===== config.mk =====
export PLATFORM = asap7
export DESIGN_NAME = uart_rx
export DESIGN_NICKNAME = d
export VERILOG_FILES = /design/src/rtl/uart_rx.sv
export SDC_FILE = /design/constraint.sdc
export NUM_CORES = 1
export LEC_CHECK = 0
export ABC_AREA = 1
export BUFFER_PORTS_ARGS = -buffer_cell BUFx2_ASAP7_75t_R
export CAP_MARGIN = 20
export CORE_MARGIN = 3
export CORE_UTILIZATION = 55
export CORNER = TC
export DETAILED_ROUTE_END_ITERATION = 10
export MAX_ROUTING_LAYER = M5
export PLACE_DENSITY = 0.78
export SLEW_MARGIN = 20
export SYNTH_ARGS = -nofsm -noshare
export SYNTH_HDL_FRONTEND = slang
export SYNTH_SLANG_ARGS = --single-unit

===== constraint.sdc =====
# times in ps, capacitances in fF
create_clock -name bclk -period 705 [get_ports bclk]
set_input_delay 70.5 -clock bclk [delete_from_list [all_inputs] [get_ports bclk]]
set_output_delay 70.5 -clock bclk [all_outputs]
set_load 10 [all_outputs]

===== src/rtl/uart_rx.sv =====
// uart_rx: 16x-oversampled asynchronous serial receiver.
// The line is synchronized, a falling edge starts a frame, the start bit is
// re-checked at its centre, data bits are sampled at the last tick of each bit
// period, and the stop-bit sample publishes the byte and its status flags.
module uart_rx #(
   parameter int unsigned DATA_BITS = 8,
   parameter int unsigned OVS       = 16
) (
   input  logic       bclk,
   input  logic       rst_n,
   input  logic       rxd,
   input  logic       rxd_ack,
   output logic [7:0] rx_data,
   output logic       rxd_readyH,
   output logic       frame_err,
   output logic       overrun,
   output logic       busy
);

   localparam int unsigned CW = 4;
   localparam logic [CW-1:0] TCT_MID  = CW'(OVS / 2 - 1);
   localparam logic [CW-1:0] TCT_END  = CW'(OVS - 1);
   localparam logic [CW-1:0] BCT_LAST = CW'(DATA_BITS - 1);

   typedef enum logic [1:0] {
      IDLE  = 2'd0,
      START = 2'd1,
      DATA  = 2'd2,
      STOP  = 2'd3
   } state_t;

   state_t                 state;
   logic [CW-1:0]          tct;
   logic [CW-1:0]          bct;
   logic [DATA_BITS-1:0]   shreg;
   logic                   sync1;
   logic                   rxs;
   logic                   rxs_d;
   logic                   start_edge_c;
   logic                   stop_sample_c;

   // Two-flop synchronizer plus previous-value flop; idle level is high.
   always_ff @(posedge bclk or negedge rst_n) begin
      if (!rst_n) begin
         sync1 <= 1'b1;
         rxs   <= 1'b1;
         rxs_d <= 1'b1;
      end else begin
         sync1 <= rxd;
         rxs   <= sync1;
         rxs_d <= rxs;
      end
   end

   // Only a fresh high-to-low transition may start a frame.
   assign start_edge_c  = rxs_d & ~rxs;
   assign stop_sample_c = (state == STOP) && (tct == TCT_END);

   // Frame sequencer: tick/bit counters, shift register and registered busy.
   always_ff @(posedge bclk or negedge rst_n) begin
      if (!rst_n) begin
         state <= IDLE;
         tct   <= '0;
         bct   <= '0;
         shreg <= '0;
         busy  <= 1'b0;
      end else begin
         case (state)
            IDLE: begin
               if (start_edge_c) begin
                  state <= START;
                  tct   <= '0;
                  busy  <= 1'b1;
               end
            end
            START: begin
               if (tct == TCT_MID) begin
                  tct <= '0;
                  if (!rxs) begin
                     state <= DATA;
                     bct   <= '0;
                  end else begin
                     // Start bit gone by mid-bit: treat as a glitch.
                     state <= IDLE;
                     busy  <= 1'b0;
                  end
               end else begin
                  tct <= tct + CW'(1);
               end
            end
            DATA: begin
               if (tct == TCT_END) begin
                  tct   <= '0;
                  shreg <= {rxs, shreg[DATA_BITS-1:1]};
                  bct   <= bct + CW'(1);
                  if (bct == BCT_LAST) begin
                     state <= STOP;
                  end
               end else begin
                  tct <= tct + CW'(1);
               end
            end
            STOP: begin
               if (tct == TCT_END) begin
                  tct   <= '0;
                  state <= IDLE;
                  busy  <= 1'b0;
               end else begin
                  tct <= tct + CW'(1);
               end
            end
            default: begin
               state <= IDLE;
               tct   <= '0;
               busy  <= 1'b0;
            end
         endcase
      end
   end

   // Output byte and status flags; a stop sample outranks a same-cycle ack.
   always_ff @(posedge bclk or negedge rst_n) begin
      if (!rst_n) begin
         rx_data    <= '0;
         rxd_readyH <= 1'b0;
         frame_err  <= 1'b0;
         overrun    <= 1'b0;
      end else if (stop_sample_c) begin
         rx_data    <= 8'(shreg);
         rxd_readyH <= 1'b1;
         frame_err  <= ~rxs;
         if (rxd_readyH && !rxd_ack) begin
            overrun <= 1'b1;
         end
      end else if (rxd_ack) begin
         rxd_readyH <= 1'b0;
         frame_err  <= 1'b0;
         overrun    <= 1'b0;
      end
   end

endmodule


==> results.cfg <==
[run_status]
status = finished clean

[clocking]
cts_made_buffers = 5
clk_latency_ps = 53
clkTransAtPathRegs_ps = 34
root_buffer = BUFx2
cts_tree = built
cts_setup_buffers = 0
postCtsHoldBufs = 0
cts_sinks = 33
cts_max_level = 2
clock_path_buffers = 2
post_cts_resized = 0

[route]
drc_errors = 0
wl_per_cell_um = 1.474
wirelength_um = 395
drt-initial-drc-count = 41
first_pass_iters = 3
ant_nets = 0
vias = 1480
via_per_inst = 5.522

[min_path]
hold_path.class = input pin to flop
hold-path-endpoint = sync1
whs_path_depth = 1
min_from = rxd

[critical_path]
rr_worst_depth = 6
path_cells = INVx4 -> NOR2x2 -> INVx3 -> OR3x1 -> NAND2x1 -> OA21x2
ff2ff_setup_slack_ps = 407
crit_buf_inv = 2
path_class = flop to flop
path_max_fanout = 17
cp-end-kind = flop
crit_path_start_kind = flop
r2r-start = state[0]
slowest_stage = OR3x1
r2r_end = shreg[5]
cp.arrival_ps = 334
cp_top_family = simple AND/OR/NAND/NOR gates
slowest_delay_ps = 84
crit_required_ps = 741

[sta]
fin_crit_ps = 297.5
worst_slew_pin_slew_ps = 157.8
setup_viol = 0
finalClockSkew_ps = 5.017
fin_ws_ps = 407.5
fmax_mhz = 3361
hold_viol_final = 0
timing.final.crit_share_pct = 42.20
timing.setup.tns_ps = 0
rsz0062_at_grt = no
final_max_slew_viol_count = 0
slew_headroom_pct = 50.69

[placement]
pre_cts_slack_ps = 411.9
gp_congestion = 0.5856
dpl_cell_area_um2 = 27.86
port_buffers = 15
dp.final_hpwl_um = 302.3

[finish]
nFillCells = 210
stdcell_area_um2 = 28.56
drive_gt1_share_pct = 19.37
syn_to_final_growth_pct = 16.54
diodes = 0
final_nets = 225
fin_util_pct = 69.25

[power]
leakagePower_uw = 0.01838
p_per_area_nw_per_um2 = 6419
power.total_uw = 183.3
vdd_drop_max_v = 0.002533

[die]
start_util_pct = 59.42
io_pins = 16
num_rows = 23
core_um2 = 41.25
die_x_um = 12.68
die_height_um = 12.68
dieArea_um2 = 160.7

[grt]
overflow = 0
grt_usage_pct = 4.106
grt_pass1_wl_um = 663
grt_pass1_vias = 1382
grt_max_degree = 34

[synth]
synth_ff_type = DFFASRHQNx1
netlist.area_leader.share_pct = 51.04
yosysWarnings = 1
synthCells = 170
synthTopCellsByArea = DFFASRHQNx1 51%, NAND2x1 6.8%, INVx1 6.2%
yosysSeqAreaShare_pct = 51.04
yosysUniqueCellTypes = 24
syn_area_um2 = 24.51
ys_ff_latch = 33
ys_async_sr_fraction_pct = 100.0
yosysTopAreaCell = DFFASRHQNx1
avgSynthCellArea_um2 = 0.1442

[run]
cap_violations = 0
## Yosys cell counts, types with 2 or more instances
library cell,n
NAND2x2,2
INVx1,35
NOR2x1,16
OA21x2,8
NAND2x1,19
AO21x1,16
AOI21x1,3
AND2x2,3
OR3x1,3
OAI21x1,13
NOR3x1,2
NOR2x2,3
DFFASRHQNx1,33
NAND3x1,2
AO32x1,3
## report_power, final
group	total, uW	switching, uW	internal [uW]
Clock	33.2	20.0	13.2
Sequential	69.9	13.8	56.0
Combinational	80.3	51.5	28.8
Total	183	85.3	98.0
## routing by layer
metal,wire length [um],track usage [%],vias up
M1,-,-,594
M2,155,7.018,804
M3,192,5.826,70
M4,38,1.732,12
M5,7,0.8182,0
M6,0,-,0
M7,0,-,-
## stage by stage
stage	hold WS, ps	cells
floorplan	43.83	202
global placement	47.57	260
detailed placement	47.38	260
CTS	12.05	268
global route	8.672	268
finish	12.04	268
## logic make-up (layout without fill, tap and decap cells)
kind of cell / after synthesis / count (layout) / share of synthesized area, %
other: 1 / 33 / 0.1785
AOI/OAI and AO/OA: 44 / 44 / 18.80
buffers and inverters: 41 / 61 / 9.102
DFF: 33 / 33 / 51.04
xor gates and xnor gates: 1 / 1 / 0.6544
and+or+nand+nor: 50 / 50 / 20.23
## layout make-up
cell class	count	area (um2)	share of cell area, %
Clock inverter	2	0.1604	0.5615
Sequential cell	33	12.51	43.80
Tie cell	33	1.443	5.054
Multi-Input combinational cell	95	9.725	34.05
Inverter	38	1.750	6.126
Timing Repair Buffer	15	1.094	3.828
Tap cell	46	1.341	4.696
Clock buffer	6	0.5395	1.889
## worst reg2reg max path, stage delays in order, from the launching register on
cell and delay, ps:
DFFASRHQNx1 82, INVx4 19, NOR2x2 24, INVx3 14
OR3x1 84, NAND2x1 32, OA21x2 26
## placed cells by master (no fill, tap or decap), drive strengths merged
cell type,instances
AOI211,1
OA21,8
NOR3,2
XOR2,1
NOR2,19
INV,40
OAI21,13
TIEHI,33
AND2,3
DFFASRHQN,33
AOI21,3
OR3,3
AO21,16
NAND2,21
NAND3,2
BUF,21
AO32,3
## flip-flops by register name (all words and copies together), names as in the netlist
signal,flops
bct,4
busy,1
frame_err,1
overrun,1
rx_data,8
rxd_readyH,1
rxs,1
rxs_d,1
shreg,8
state,2
sync1,1
tct,4
## how the worst max path moves through the flow
stage | depth (start not counted) | slack (ps) | startpoint | to
after floorplan | 8 | 455 | state[0] | shreg[4]
after global placement | 6 | 418 | state[0] | shreg[3]
after detailed placement | 6 | 412 | state[0] | shreg[5]
after CTS | 6 | 406 | state[0] | shreg[3]
after global routing | 6 | 393 | state[0] | shreg[3]
final | 6 | 407 | state[0] | shreg[5]
(Power assumes the default switching activity.)
